File: config.mk
export PLATFORM = asap7
export DESIGN_NAME = l2_req_arbiter
export DESIGN_NICKNAME = d
export VERILOG_FILES = /design/src/rtl/l2_req_arbiter_pkg.sv /design/src/rtl/l2_req_arbiter_rr_arbiter.sv /design/src/rtl/l2_req_arbiter.sv
export SDC_FILE = /design/constraint.sdc
export NUM_CORES = 1
export LEC_CHECK = 0
export BUFFER_PORTS_ARGS = -buffer_cell BUFx2_ASAP7_75t_R
export CAP_MARGIN = 20
export CORE_MARGIN = 1
export CORE_UTILIZATION = 40
export CORNER = TC
export CTS_CLUSTER_DIAMETER = 10
export DETAILED_ROUTE_END_ITERATION = 6
export GPL_ROUTABILITY_DRIVEN = 0
export PLACE_DENSITY = 0.81
export SLEW_MARGIN = 20
export SYNTH_ARGS = -nofsm -noshare
export SYNTH_HDL_FRONTEND = slang
export SYNTH_SLANG_ARGS = --single-unit
File: constraint.sdc
# times in ps, capacitances in fF
create_clock -name clk -period 220 [get_ports clk]
set_input_delay 0 -clock clk [delete_from_list [all_inputs] [get_ports clk]]
set_output_delay 0 -clock clk [all_outputs]
set_load 1 [all_outputs]
File: src/rtl/l2_req_arbiter_pkg.sv
// Shared types and constants for the L2 request arbiter and its L2 port.
package l2_req_arbiter_pkg;

  // Address/data width of the L2 port; the arbiter default tracks it.
  localparam int unsigned WORD_SIZE = 32;

  // Mirrors the L2 internal cycle bit: address-latch edge next, or execute edge next.
  typedef enum logic {
    PhAddr = 1'b0,
    PhExec = 1'b1
  } l2_phase_e;

  // One L2 operation as presented on the L2 port.
  typedef struct packed {
    logic                 wr;
    logic [WORD_SIZE-1:0] addr;
    logic [WORD_SIZE-1:0] data;
  } l2_req_t;

  // One L2 result as returned by the L2 port.
  typedef struct packed {
    logic                 hit;
    logic [WORD_SIZE-1:0] data;
  } l2_rsp_t;

endpackage

File: src/rtl/l2_req_arbiter_rr_arbiter.sv
// Combinational round-robin pick: the first asserted request at or after the pointer wins.
module rr_arbiter #(
  parameter int unsigned N = 2
) (
  input  logic [N-1:0]                       i_req,
  input  logic [((N > 1) ? $clog2(N) : 1)-1:0] i_ptr,
  output logic [N-1:0]                       o_gnt,
  output logic [((N > 1) ? $clog2(N) : 1)-1:0] o_idx,
  output logic                               o_any
);

  localparam int unsigned W = (N > 1) ? $clog2(N) : 1;

  logic [31:0] w_cand;

  // Scan N candidates starting at the pointer, wrapping N-1 -> 0.
  always_comb begin
    o_gnt  = '0;
    o_idx  = '0;
    o_any  = 1'b0;
    w_cand = '0;
    for (int unsigned k = 0; k < N; k++) begin
      w_cand = 32'(i_ptr) + 32'(k);
      if (w_cand >= 32'(N)) begin
        w_cand = w_cand - 32'(N);
      end
      if (!o_any && i_req[w_cand[W-1:0]]) begin
        o_any                = 1'b1;
        o_gnt[w_cand[W-1:0]] = 1'b1;
        o_idx                = w_cand[W-1:0];
      end
    end
  end

endmodule

File: src/rtl/l2_req_arbiter.sv
// Shares one two-phase L2 port between NUM_REQ requesters with round-robin grants.
// One op may start every 2 cycles; responses return 3 cycles after the grant, in order.
module l2_req_arbiter
  import l2_req_arbiter_pkg::*;
#(
  parameter int unsigned NUM_REQ   = 2,
  parameter int unsigned WORD_SIZE = l2_req_arbiter_pkg::WORD_SIZE
) (
  input  logic                         clk,
  input  logic                         rst,
  input  logic [NUM_REQ-1:0]           i_req_valid,
  output logic [NUM_REQ-1:0]           o_req_ready,
  input  logic [NUM_REQ-1:0]           i_req_wr,
  input  logic [NUM_REQ*WORD_SIZE-1:0] i_req_addr,
  input  logic [NUM_REQ*WORD_SIZE-1:0] i_req_data,
  output logic [NUM_REQ-1:0]           o_rsp_valid,
  output logic                         o_rsp_hit,
  output logic [WORD_SIZE-1:0]         o_rsp_data,
  output logic                         o_l2_wr_en,
  output logic [WORD_SIZE-1:0]         o_l2_addr,
  output logic [WORD_SIZE-1:0]         o_l2_data,
  input  logic [WORD_SIZE-1:0]         i_l2_data_out,
  input  logic                         i_l2_hit_or_miss
);

  localparam int unsigned      REQ_W   = (NUM_REQ > 1) ? $clog2(NUM_REQ) : 1;
  localparam logic [REQ_W-1:0] LastIdx = REQ_W'(NUM_REQ - 1);

  l2_phase_e r_ph, w_ph_next;

  logic [REQ_W-1:0]     r_rr;
  logic                 r_vld;
  logic [REQ_W-1:0]     r_own;
  logic                 r_wr;
  logic [WORD_SIZE-1:0] r_addr;
  logic [WORD_SIZE-1:0] r_data;
  logic                 r_rvld;
  logic [REQ_W-1:0]     r_rown;

  logic [NUM_REQ-1:0]   w_req_elig;
  logic [NUM_REQ-1:0]   w_gnt;
  logic [REQ_W-1:0]     w_gnt_idx;
  logic                 w_gnt_any;
  logic                 w_sel_wr;
  logic [WORD_SIZE-1:0] w_sel_addr;
  logic [WORD_SIZE-1:0] w_sel_data;

  // Phase register; shares rst with the L2 so both cycle bits stay aligned.
  always_ff @(posedge clk or posedge rst) begin
    if (rst) begin
      r_ph <= PhAddr;
    end else begin
      r_ph <= w_ph_next;
    end
  end

  // Phase simply alternates every cycle.
  always_comb begin
    w_ph_next = PhAddr;
    case (r_ph)
      PhAddr:  w_ph_next = PhExec;
      PhExec:  w_ph_next = PhAddr;
      default: w_ph_next = PhAddr;
    endcase
  end

  // Requests are only eligible in the cycle before the L2 execute edge.
  assign w_req_elig = (r_ph == PhExec) ? i_req_valid : '0;

  rr_arbiter #(
    .N(NUM_REQ)
  ) u_rr_arbiter (
    .i_req(w_req_elig),
    .i_ptr(r_rr),
    .o_gnt(w_gnt),
    .o_idx(w_gnt_idx),
    .o_any(w_gnt_any)
  );

  assign o_req_ready = w_gnt;

  // Route the winner's request fields; the grant is one-hot so at most one slot matches.
  always_comb begin
    w_sel_wr   = 1'b0;
    w_sel_addr = '0;
    w_sel_data = '0;
    for (int unsigned i = 0; i < NUM_REQ; i++) begin
      if (w_gnt[i]) begin
        w_sel_wr   = i_req_wr[i];
        w_sel_addr = i_req_addr[i*WORD_SIZE +: WORD_SIZE];
        w_sel_data = i_req_data[i*WORD_SIZE +: WORD_SIZE];
      end
    end
  end

  // Issue stage, response stage and rr pointer all advance on the execute edge.
  // The old issue wr_en/data are what the L2 consumes on that same edge.
  always_ff @(posedge clk or posedge rst) begin
    if (rst) begin
      r_rr   <= '0;
      r_vld  <= 1'b0;
      r_own  <= '0;
      r_wr   <= 1'b0;
      r_addr <= '0;
      r_data <= '0;
      r_rvld <= 1'b0;
      r_rown <= '0;
    end else if (r_ph == PhExec) begin
      r_vld  <= w_gnt_any;
      r_own  <= w_gnt_idx;
      r_rvld <= r_vld;
      r_rown <= r_own;
      if (w_gnt_any) begin
        r_wr   <= w_sel_wr;
        r_addr <= w_sel_addr;
        r_data <= w_sel_data;
        r_rr   <= (w_gnt_idx == LastIdx) ? '0 : w_gnt_idx + REQ_W'(1);
      end else begin
        // Idle slot: never leave a stale write enabled; addr/data hold.
        r_wr <= 1'b0;
      end
    end else begin
      r_rvld <= 1'b0;
    end
  end

  assign o_l2_wr_en = r_wr;
  assign o_l2_addr  = r_addr;
  assign o_l2_data  = r_data;

  // Response pulse to the owner in the cycle after the execute edge.
  always_comb begin
    o_rsp_valid = '0;
    if (r_rvld && (r_ph == PhAddr)) begin
      o_rsp_valid[r_rown] = 1'b1;
    end
  end

  // L2 result passes straight through; rsp_valid alone qualifies it.
  assign o_rsp_hit  = i_l2_hit_or_miss;
  assign o_rsp_data = i_l2_data_out;

endmodule

==> summary.md, run 1 <==
| Metric | Value |
|---|---|
| Status | `finished, violations left` |
| Violated checks | `negative hold slack, negative setup slack` |
| Final min period | `approximately 250 ps` |
| Final setup fails | `69` |
| Crit Path Category | `flip-flop to flip-flop` |
| Worst setup EP type | `flip-flop` |
| DR WL/cell | `just over 2 um` |
| Number of DRC markers in iteration 0 | `198` |
| TritonRoute pass-1 iters | `4` |
| RSZ-0062 raised after global routing | `true` |
| WP data required | `267 ps` |
| Reg power frac | `36.3%` |
| Pint | `a little over 0.7 mW` |
| Top-area cell type share of the netlist area | `50.8%` |
| First-pass GRT wire length | `~2600 um` |
| Maximum vdd ir drop | `about 0.0053 V` |
| Switching Power | `a little over 0.3 mW` |
| Initial Util | `40.8%` |
| Final slew viol count | `0` |
| Class of the tightest hold or removal check | `input port to async pin` |
| Yosys cell types | `18` |
| Rel. slew slack | `45.4%` |
| R2R Path End | `o_l2_addr[15]` |
| Setup TNS | `-1577 ps` |
| Cell count after synthesis | `350` |
| WHS | `-2.47 ps` |
| Worst Tran Pin Value | `between 150 and 200 ps` |
| PortBufs | `between 200 and 250` |
| Max H-tree Level | `3` |
| CP endpoint | `o_l2_addr[15]` |
| Pleak | `68.5 nW` |
| Crit Reg-Reg Startpoint | `r_ph` |
| Share of layout cells above drive strength 1 | `just under 70%` |
| Leading area contributor after synthesis | `DFFASRHQNx1` |
| Dpl cells | `655` |
| Switching Share | `30.1%` |
| Area occupied by registers | `26.9 um2` |
| Avg Vias per Cell | `6.39` |
| CTS Buf Count | `9` |
| Avg Inst Size Synth | `0.151 um2` |
| Cell Count, Final, Fillers Out | `about 950` |
| Fillers | `~560` |
| Final nets | `1,027` |
| I/O Pins | `269` |
| Post-route worst setup slack | `-28.2 ps` |
| Die height | `13.5 um` |
| M3 routed WL | `988 um` |
| Wire length on M4 | `268 um` |
| Worst skew pair latency | `62 ps` |
| Fin area | `93.6 um2` |
| Die Wd | `roughly 14 um` |
| Max-cap violation count | `0` |
| Worst Setup SP | `r_ph` |
| Rows | `42` |
| Core area | `130 um2` |
| Wire length on M2 | `538 um` |
| DRC | `0` |
| Fin crit share | `113%` |
| Yosys warnings | `1` |
| Final Power | `roughly 1.0 mW` |
| Vias in the first global route | `about 5,200` |
| Dpl ws | `-16.9 ps` |
| Drt total wl | `slightly below 2000 um` |
| Synth area leaders | `DFFASRHQNx1 (51%), AO221x1 (16%), OA21x2 (13%), BUFx2 (7.2%), INVx1 (5.9%)` |
| Critical Path Fanout Max | `32` |
| Clock Power Share | `a little over a quarter` |
| R2R Setup Slk | `-28 ps` |
| Synth Cell Area | `53.0 um2` |
| Reg2reg path depth | `5` |
| # diodes | `0` |
| DRT antenna net count | `0` |
| Area Growth Syn to Fin | `76.6%` |
| Arr. time, crit path | `295 ps` |
| Multi-input gate area | `17.4 um2` |
| Clock transition at path regs | `24 ps` |
| Root buf cell | `BUFx4` |
| Total track usage | `11.1%` |
| #FFs+latches synth | `71` |
| Final Hold Viols | `10` |
| CTS tree | `done` |
| Worst Setup Start Kind | `flip-flop` |
| DP Wirelength | `1030 um` |
| Comb pwr share | `37.0%` |
| DR vias | `6,067` |
| Largest net degree at the start of global routing | `72` |
| PD cells | `between 10,000 and 15,000 mW/mm2` |
| Clock Sink Count | `71` |
| Fmax | `4030 MHz` |
| DIE AREA | `about 180 um2` |
| Grt total ovfl | `0` |
| Clock Skew | `approximately 4.1 ps` |
| Placed cell areas | `69.5 um2` |
| Clock Path Buffers | `2` |
| Part of the Yosys area used for sequential elements | `about half` |
[cell usage after synthesis]
cell type     n
INVx1        72
DFFASRHQNx1  71
OA21x2       66
AO221x1      57
BUFx2        52
AO221x2       8
BUFx6f        8
AO21x1        3
AND3x1        2
BUFx3         2
OA211x2       2
AND2x2        1
BUFx12f       1
INVx5         1
NAND2x1       1
NOR2x1        1
OAI21x1       1
TIEHIx1       1
[routing by layer]
| metal | GRT usage, % | part of all wire, % | vias to the layer above |
|---|---|---|---|
| M1 | - | - | 2136 |
| M2 | 21.4 | 28 | 3089 |
| M3 | 23.0 | 51 | 645 |
| M4 | 4.33 | 14 | 173 |
| M5 | 5.45 | 6.7 | 24 |
| M6 | 0.565 | 0.31 | 0 |
| M7 | 0 | 0 | - |
[per-stage QoR]
stage	utilization, %	hold WS [ps]
after floorplan	-	14.3
after global placement	53.5	0.0207
after detailed placement	53.5	0.0207
after CTS	64.4	-25.5
after global routing	72.1	0.0242
final	72.1	-2.47
[worst max-delay path, cell delays in order (launching register included)]
cell and delay [ps]:
DFFASRHQNx1 77, INVx5 14, OA211x2 42, BUFx12f 27, AO221x1 39, OA21x2 23
[how the worst min path moves through the flow]
stage,from,endpoint,slack (ps),depth (start not counted)
floorplan,i_l2_data_out[0],o_rsp_data[0],14,1
detailed placement,i_l2_data_out[13],o_rsp_data[13],0.02,0
finish,rst,o_l2_addr[11],-2,5
global placement,i_l2_data_out[13],o_rsp_data[13],0.02,0
global route,i_l2_data_out[5],o_rsp_data[5],0.02,0
CTS,i_req_addr[58],o_l2_addr[26],-25,3
[flip-flops by register name, indices dropped and copies added (netlist names)]
name and count:
r_own 1, r_rr 1, o_l2_wr_en 1, r_vld 1, r_ph 1, o_l2_data 32, o_l2_addr 32, r_rown 1
r_rvld 1
[final cells by class]
| type | instances | area share, % |
|---|---|---|
| clock buffer | 12 | 1.60 |
| clock inverter | 4 | 0.327 |
| inverter | 73 | 3.49 |
| multi-input combinational | 142 | 18.6 |
| sequential | 71 | 28.8 |
| tap | 84 | 2.62 |
| tie | 71 | 3.32 |
| timing repair buffer | 492 | 41.3 |
[timing repair]
| action | 4_1_cts | 5_1_grt |
|---|---|---|
| setup buffers | 10 | 1 |
| hold buffers | 138 | 126 |
| pin swaps | 16 | 4 |
| resized for setup | 17 | 12 |
| hold endpoints to repair | 136 | 63 |
| setup endpoints to repair | 68 | 69 |
| cloned | 3 | 0 |
[cell families (layout without fill, tap and decap cells)]
group / Yosys count / count (layout) / share of synthesized area, %
buf+inv: 136 / 581 / 16.3
other cells: 1 / 71 / 0.0826
compound gates: 137 / 137 / 32.0
flops: 71 / 71 / 50.8
simple gates: 5 / 5 / 0.826
[power groups by stage]
stage                     sequential [mW]  clock, mW  combinational, mW
after global placement              0.378          0              0.262
after CTS                           0.370      0.275              0.324
after global routing                0.373      0.287              0.392
after detailed placement            0.379          0              0.265
final                               0.371      0.272              0.377
after floorplan                     0.378          0              0.179
[placed cells by master (no fill, tap or decap), types with 2 or more instances in the layout]
cell         netlist  routed
BUFx2             52     462
INVx1             72      71
DFFASRHQNx1       71      71
TIEHIx1            1      71
OA21x2            66      66
AO221x1           57      57
BUFx6f             8      11
BUFx4              0       9
BUFx12f            1       9
BUFx3              2       9
AO221x2            8       8
BUFx10             0       3
INVx3              0       3
OA211x2            2       2
AO21x1             3       2
AND3x1             2       2
No activity file was read; power rests on OpenSTA's default activity.
==> inputs of run 2 (changes only) <==
--- a/config.mk
+++ b/config.mk
@@ -14,6 +14,7 @@
 export DETAILED_ROUTE_END_ITERATION = 6
 export GPL_ROUTABILITY_DRIVEN = 0
 export PLACE_DENSITY = 0.81
+export RECOVER_POWER = 25
 export SLEW_MARGIN = 20
 export SYNTH_ARGS = -nofsm -noshare
 export SYNTH_HDL_FRONTEND = slang
==> run 2 against run 1 <==
Against the previous run: the run ends with max-slew violations, negative setup slack unresolved; sequential cell count is the same; setup slack gained 0.20 ps; maximum frequency is essentially flat; hold slack gained 2.5 ps; sequential power is essentially flat; largest cell class unchanged.
==> summary.md, run 2 (synthesis results as in run 1) <==
| Metric | Value |
|---|---|
| I/O Pins | `269 (unchanged)` |
| CTS Buf Count | `9 (unchanged)` |
| WHS | `0.0207 ps (+2.49 ps)` |
| PD cells | `10,900 mW/mm2 (about the same)` |
| Most repeated library cell on the critical path | `BUFx12f` |
| DR vias | `6,060 (-0.12%)` |
| WHS Path Cells | `0` |
| Fin crit share | `113% (about the same)` |
| WP buf/inv | `3 (+1)` |
| Worst setup EP type | `flip-flop` |
| Worst skew pair latency | `62 ps (about the same)` |
| Fmax | `4030 MHz (about the same)` |
| # diodes | `0 (unchanged)` |
| Pleak | `68.3 nW (-0.24%)` |
| Util after Layout | `72.0% (about the same)` |
| Rel. slew slack | `-10.7% (-56 points)` |
| Post-route worst setup slack | `-28.0 ps (+0.204 ps)` |
| Final nets | `1,027 (unchanged)` |
| Area Growth Syn to Fin | `76.4% (about the same)` |
| Rows | `42 (unchanged)` |
| R2R Setup Slk | `-28 ps (about the same)` |
| Reg2reg path depth | `6 (+1)` |
| Clock Sink Count | `71 (unchanged)` |
| Crit Path Category | `flip-flop to flip-flop` |
| Critical path depth | `6 (+1)` |
| PortBufs | `202 (unchanged)` |
| Crit Reg-Reg Startpoint | `r_ph` |
| WP data required | `265 ps (-2 ps)` |
| Total track usage | `11.1% (unchanged)` |
| Grt total ovfl | `0 (unchanged)` |
| Share of layout cells above drive strength 1 | `67.9% (-0.12 points)` |
| Max H-tree Level | `3 (unchanged)` |
| Dpl cells | `655 (unchanged)` |
| Worst Setup Start Kind | `flip-flop` |
| Die height | `13.5 um (unchanged)` |
| CTS tree | `done` |
| R2R Path End | `o_l2_data[6]` |
| Class of the tightest hold or removal check | `input port to primary output` |
| Setup TNS | `-1563 ps (+13.8 ps)` |
| Initial Util | `40.8% (unchanged)` |
| DRT antenna net count | `0 (unchanged)` |
| DRC | `0 (unchanged)` |
| Clock transition at path regs | `23 ps (about the same)` |
| Final Power | `1.02 mW (about the same)` |
| Avg Vias per Cell | `6.39 (-0.12%)` |
| Final slew viol count | `55 (+55)` |
| HP Start | `i_l2_data_out[9]` |
| Final min period | `248 ps (-0.204 ps)` |
| RSZ-0062 raised after global routing | `true` |
| Vias in the first global route | `5,209 (unchanged)` |
| Maximum vdd ir drop | `0.00527 V (about the same)` |
| Final setup fails | `69 (unchanged)` |
| Drt total wl | `1930 um (+0.10%)` |
| Worst Tran Pin Value | `354 ps (+179 ps)` |
| Clock Skew | `4.11 ps (-0.00781 ps)` |
| Critical Path Fanout Max | `7 (-78%)` |
| Cell Count, Final, Fillers Out | `949 (unchanged)` |
| Commonest non-fill, non-tap cell in the layout | `BUFx2` |
| Crit-path cells | `INVx5 > OA211x2 > BUFx12f > BUFx12f > AO221x2 > OA21x2` |
| Most frequent cells in the layout | `BUFx2 (463), INVx1 (72), DFFASRHQNx1 (71), TIEHIx1 (71), OA21x2 (66)` |
| Status | `finished, violations left` |
| TritonRoute pass-1 iters | `4 (unchanged)` |
| DIE AREA | `182 um2 (unchanged)` |
| Final Hold Viols | `0 (-10)` |
| First-pass GRT wire length | `2560 um (unchanged)` |
| Core area | `130 um2 (unchanged)` |
| Number of DRC markers in iteration 0 | `198 (unchanged)` |
| Largest net degree at the start of global routing | `72 (unchanged)` |
| Max-cap violation count | `0 (unchanged)` |
| CP max stage cell | `DFFASRHQNx1` |
| CP top delay family | `compound AO/OA/AOI/OAI gates` |
| Clock Path Buffers | `2 (unchanged)` |
| Die Wd | `13.5 um (unchanged)` |
| Violated checks | `max-slew violations, negative setup slack` |
| Arr. time, crit path | `293 ps (-2 ps)` |
| Max stage delay on crit path | `78 ps (about the same)` |
| DP Wirelength | `1030 um (unchanged)` |
| Root buf cell | `BUFx4` |
| WHS Endpoint | `o_rsp_data[9]` |
| DR WL/cell | `2.04 um (+0.10%)` |
[run 2: repair_timing]
| action | 4_1_cts | 5_1_grt |
|---|---|---|
| gates resized for setup | 17 | 12 |
| cloned | 3 | 0 |
| endpoints found under the setup margin | 68 | 69 |
| endpoints found under the hold margin | 136 | 63 |
| hold buffers | 138 | 126 |
| pin swaps | 16 | 4 |
| setup buffers | 10 | 1 |
[run 2: worst max-delay path by stage]
| stage | slack, ps | end | from |
|---|---|---|---|
| floorplan | -17 | o_l2_addr[0] | r_ph |
| global placement | -16 | o_l2_data[10] | r_ph |
| detailed placement | -17 | o_l2_data[12] | r_ph |
| CTS | -21 | o_req_ready[0] | r_ph |
| global route | -33 | o_l2_addr[22] | r_ph |
| finish | -28 | o_l2_data[6] | r_ph |
[run 2: power breakdown]
part	leakage [nW]	internal [mW]	total, mW	switching, mW
clock	2.26	0.134	0.272	0.138
sequential	12.5	0.357	0.371	0.0137
combinational	53.5	0.221	0.377	0.155
[run 2: through the flow]
stage          worst slack, ps  area (um2)
2_1_floorplan            -17.0        56.1
5_1_grt                  -33.0        93.5
3_3_place_gp             -15.9        69.5
6_report                 -28.0        93.5
3_5_place_dp             -16.9        69.5
4_1_cts                  -20.8        83.6
[run 2: final cells by class]
cell class                      instances  area (um2)
Timing Repair Buffer                  492        38.6
Fill cell                             559        36.3
Sequential cell                        71        26.9
Multi-Input combinational cell        142        17.4
Inverter                               73        3.25
Tie cell                               71        3.11
Tap cell                               84        2.45
Clock buffer                           12        1.50
Clock inverter                          4       0.306
[run 2: routing by layer]
| layer | routed length (um) | global-route usage (%) | up-vias |
|---|---|---|---|
| M4 | 273 | 4.33 | 174 |
| M6 | 6 | 0.565 | 0 |
| M7 | 0 | 0 | - |
| M1 | - | - | 2136 |
| M3 | 988 | 23.0 | 650 |
| M5 | 130 | 5.45 | 24 |
| M2 | 534 | 21.4 | 3076 |
==> inputs of run 3 (changes only) <==
--- a/config.mk
+++ b/config.mk
@@ -5,16 +5,18 @@
 export SDC_FILE = /design/constraint.sdc
 export NUM_CORES = 1
 export LEC_CHECK = 0
+export ABC_AREA = 1
 export BUFFER_PORTS_ARGS = -buffer_cell BUFx2_ASAP7_75t_R
 export CAP_MARGIN = 20
 export CORE_MARGIN = 1
-export CORE_UTILIZATION = 40
+export CORE_UTILIZATION = 45
 export CORNER = TC
 export CTS_CLUSTER_DIAMETER = 10
 export DETAILED_ROUTE_END_ITERATION = 6
 export GPL_ROUTABILITY_DRIVEN = 0
 export PLACE_DENSITY = 0.81
 export RECOVER_POWER = 25
+export SKIP_LAST_GASP = 1
 export SLEW_MARGIN = 20
 export SYNTH_ARGS = -nofsm -noshare
 export SYNTH_HDL_FRONTEND = slang
==> run 3 against run 2 <==
Against the previous run: the run still ends with max-slew violations, negative setup slack unresolved; final area grew 47%; first-iteration DRC count shrank 18%; global-route usage shrank 0.63 points; non-clock buffer count grew 147; sequential share of layout area shrank 9.2 points; power grew 20%; sequential power shrank 1%; wire length grew 35%; die area grew 34%; count of clock-buffer cells in the layout grew 1.
==> summary.md, run 3 <==
| Metric | Value |
|---|---|
| Share of layout cells above drive strength 1 | `65.8% (-2.1 points)` |
| Grt total ovfl | `0 (unchanged)` |
| Most repeated library cell on the critical path | `BUFx6f` |
| Core area | `183 um2 (+41%)` |
| Final min period | `244 ps (-4.41 ps)` |
| Reg2reg path depth | `7 (+1)` |
| Top routing layer in use | `M6` |
| Largest net degree at the start of global routing | `72 (unchanged)` |
| M3 routed WL | `1430 um (+44%)` |
| # diodes | `0 (unchanged)` |
| Avg Inst Size Synth | `0.170 um2 (+12%)` |
| Fin crit share | `111% (-2.0 points)` |
| Most frequent cells in the layout | `BUFx2 (583), NAND3x1 (145), DFFASRHQNx1 (71), TIEHIx1 (71), INVx1 (70)` |
| CTS Buf Count | `9 (unchanged)` |
| Class of the tightest hold or removal check | `input port to primary output` |
| Worst Setup Start Kind | `flip-flop` |
| Final slew viol count | `72 (+31%)` |
| Area Growth Syn to Fin | `64.5%` |
| Number of DRC markers in iteration 0 | `163 (-18%)` |
| Final nets | `1,308 (+27%)` |
| RSZ-0062 raised after global routing | `true` |
| Worst Setup SP | `r_ph` |
| Setup TNS | `-621 ps (+942 ps)` |
| Most numerous cell in the Yosys netlist | `NAND3x1` |
| Avg Vias per Cell | `6.01 (-6.0%)` |
| Dpl cells | `835 (+27%)` |
| Rows | `50 (+19%)` |
| Yosys warnings | `1 (unchanged)` |
| Status | `finished, violations left` |
| DR WL/cell | `2.09 um (+2.5%)` |
| Post-synth top flop | `DFFASRHQNx1` |
| Wire length on M4 | `255 um (-6.6%)` |
| Clock Sink Count | `71 (unchanged)` |
| Initial Util | `45.6% (+4.8 points)` |
| Yosys cell types | `18 (unchanged)` |
| Clock Path Buffers | `2 (unchanged)` |
| Vias in the first global route | `6,449 (+24%)` |
| Synth area leaders | `DFFASRHQNx1 (32%), NAND3x1 (30%), NAND3x2 (13%), NAND2x2 (6.8%), BUFx2 (3.8%)` |
| TritonRoute pass-1 iters | `4 (unchanged)` |
| DR vias | `7,483 (+23%)` |
| Pleak | `101 nW (+48%)` |
| CTS tree | `done` |
| Crit Reg-Reg Startpoint | `r_ph` |
| Post-route worst setup slack | `-23.6 ps (+4.41 ps)` |
| Maximum vdd ir drop | `0.00391 V (-26%)` |
| Worst setup EP type | `flip-flop` |
| Worst Tran Pin Value | `334 ps (-20.7 ps)` |
| Total track usage | `10.5% (-0.63 points)` |
| #FFs+latches synth | `71 (unchanged)` |
| Top cells by count, synth | `NAND3x1 (157), INVx1 (73), DFFASRHQNx1 (71)` |
| Root buf cell | `BUFx4` |
| Crit-path cells | `BUFx6f > BUFx6f > INVx4 > OAI21x1 > BUFx10 > NAND2x1 > NAND3x1` |
| CP endpoint | `o_l2_addr[30]` |
| DRC | `0 (unchanged)` |
| PD cells | `8950 mW/mm2 (-18%)` |
| Clock Skew | `3.41 ps (-0.701 ps)` |
| Crit Path Category | `flip-flop to flip-flop` |
| WHS Path Cells | `0 (unchanged)` |
| R2R Path End | `o_l2_addr[30]` |
| Final Power | `1.23 mW (+20%)` |
| Arr. time, crit path | `288 ps (-4 ps)` |
| CP max stage cell | `DFFASRHQNx1` |
| Max H-tree Level | `3 (unchanged)` |
| Cell count after synthesis | `491 (+40%)` |
| Wire length on M2 | `759 um (+42%)` |
| Max-cap violation count | `0 (unchanged)` |
| Die Wd | `15.6 um (+16%)` |
| I/O Pins | `269 (unchanged)` |
| Fmax | `4110 MHz (+1.8%)` |
| DP Wirelength | `1360 um (+32%)` |
| R2R Setup Slk | `-24 ps (+4 ps)` |
| DRT antenna net count | `0 (unchanged)` |
| Top-area cell type share of the netlist area | `32.3% (-19 points)` |
| Violated checks | `max-slew violations, negative setup slack` |
| Clock transition at path regs | `23 ps (about the same)` |
| Synth Cell Area | `83.4 um2 (+57%)` |
| Rel. slew slack | `-4.27% (+6.5 points)` |
| Util after Layout | `75.0% (+3.0 points)` |
| Leading area contributor after synthesis | `DFFASRHQNx1` |
| Final Hold Viols | `0 (unchanged)` |
| Die height | `15.6 um (+16%)` |
| First-pass GRT wire length | `3240 um (+27%)` |
| Part of the Yosys area used for sequential elements | `32.3% (-19 points)` |
| PortBufs | `202 (unchanged)` |
| Max stage delay on crit path | `61 ps (-16 ps)` |
| WP data required | `265 ps (about the same)` |
| Critical Path Fanout Max | `25 (+18)` |
| Cell Count, Final, Fillers Out | `1,246 (+31%)` |
| Commonest non-fill, non-tap cell in the layout | `BUFx2` |
| Synth async-reset ratio | `100% (unchanged)` |
| DIE AREA | `244 um2 (+34%)` |
| Worst skew pair latency | `63 ps (about the same)` |
| Final setup fails | `63 (-8.7%)` |
| Drt total wl | `2600 um (+35%)` |
-- run 3: cell types whose count changed in the layout (fill, tap and decap cells not counted), sizes merged --
cell / previous run / this run
NAND3: 0 / 195
BUF: 504 / 652
NAND2: 1 / 68
OA21: 66 / 0
AO221: 65 / 0
NOR2: 1 / 4
OA211: 2 / 0
OAI21: 1 / 2
-- run 3: cells by family after synthesis --
logic type             synth area share (%)
AND/OR/NAND/NOR                        54.2
buffers and inverters                  12.9
flip-flops                             32.3
other                                0.0524
AO/OA/AOI/OAI                         0.594
-- run 3: worst min path at each step --
stage	startpoint	slack, ps	endpoint
after detailed placement	i_l2_data_out[10]	0.02	o_rsp_data[10]
after global routing	i_req_addr[15]	-0.8	o_l2_addr[15]
final	i_l2_data_out[14]	0.02	o_rsp_data[14]
after global placement	i_l2_data_out[10]	0.02	o_rsp_data[10]
after CTS	i_req_addr[54]	-40	o_l2_addr[22]
after floorplan	i_req_wr[0]	12	o_l2_wr_en
-- run 3: power breakdown --
part / internal (mW) / leakage, nW / switching, mW
sequential: 0.353 / 12.4 / 0.0144
clock: 0.152 / 2.52 / 0.148
combinational: 0.275 / 86.2 / 0.287
-- run 3: worst max-delay path: cells and delay by family, from the launching register on --
kind	cells	cell delay, ps
buf+inv	4	87
simple gates	2	45
flops	1	61
compound gates	1	13
-- run 3: per-layer routing --
layer | global-route usage (%) | up-vias
M3 | 21.7 | 579
M4 | 4.41 | 190
M6 | 0.259 | 0
M7 | 0 | -
M5 | 3.82 | 16
M1 | - | 2715
M2 | 21.1 | 3983
-- run 3: repair_timing --
item	4_1_cts	5_1_grt
resized for setup	29	25
setup endpoints to repair	10	70
setup buffers	12	1
hold endpoints to repair	136	65
cloned	1	0
hold buffers	174	208
pin swaps	7	20
-- run 3: final cells by class --
type	count	area, um2
Tap cell	100	2.92
Tie cell	71	3.11
Inverter	74	3.32
Timing Repair Buffer	639	51.5
Clock buffer	13	1.71
Fill cell	638	45.8
Multi-Input combinational cell	275	47.5
Clock inverter	3	0.248
Sequential cell	71	26.9
-- run 3: through the flow --
stage / cell area (um2) / hold WS, ps / worst slack [ps]
floorplan: 86.5 / 11.5 / 2.77
global placement: 102 / 0.0207 / 2.03
global route: 137 / -0.829 / -21.4
finish: 137 / 0.0206 / -23.6
CTS: 120 / -39.7 / -10.6
detailed placement: 102 / 0.0207 / -2.56
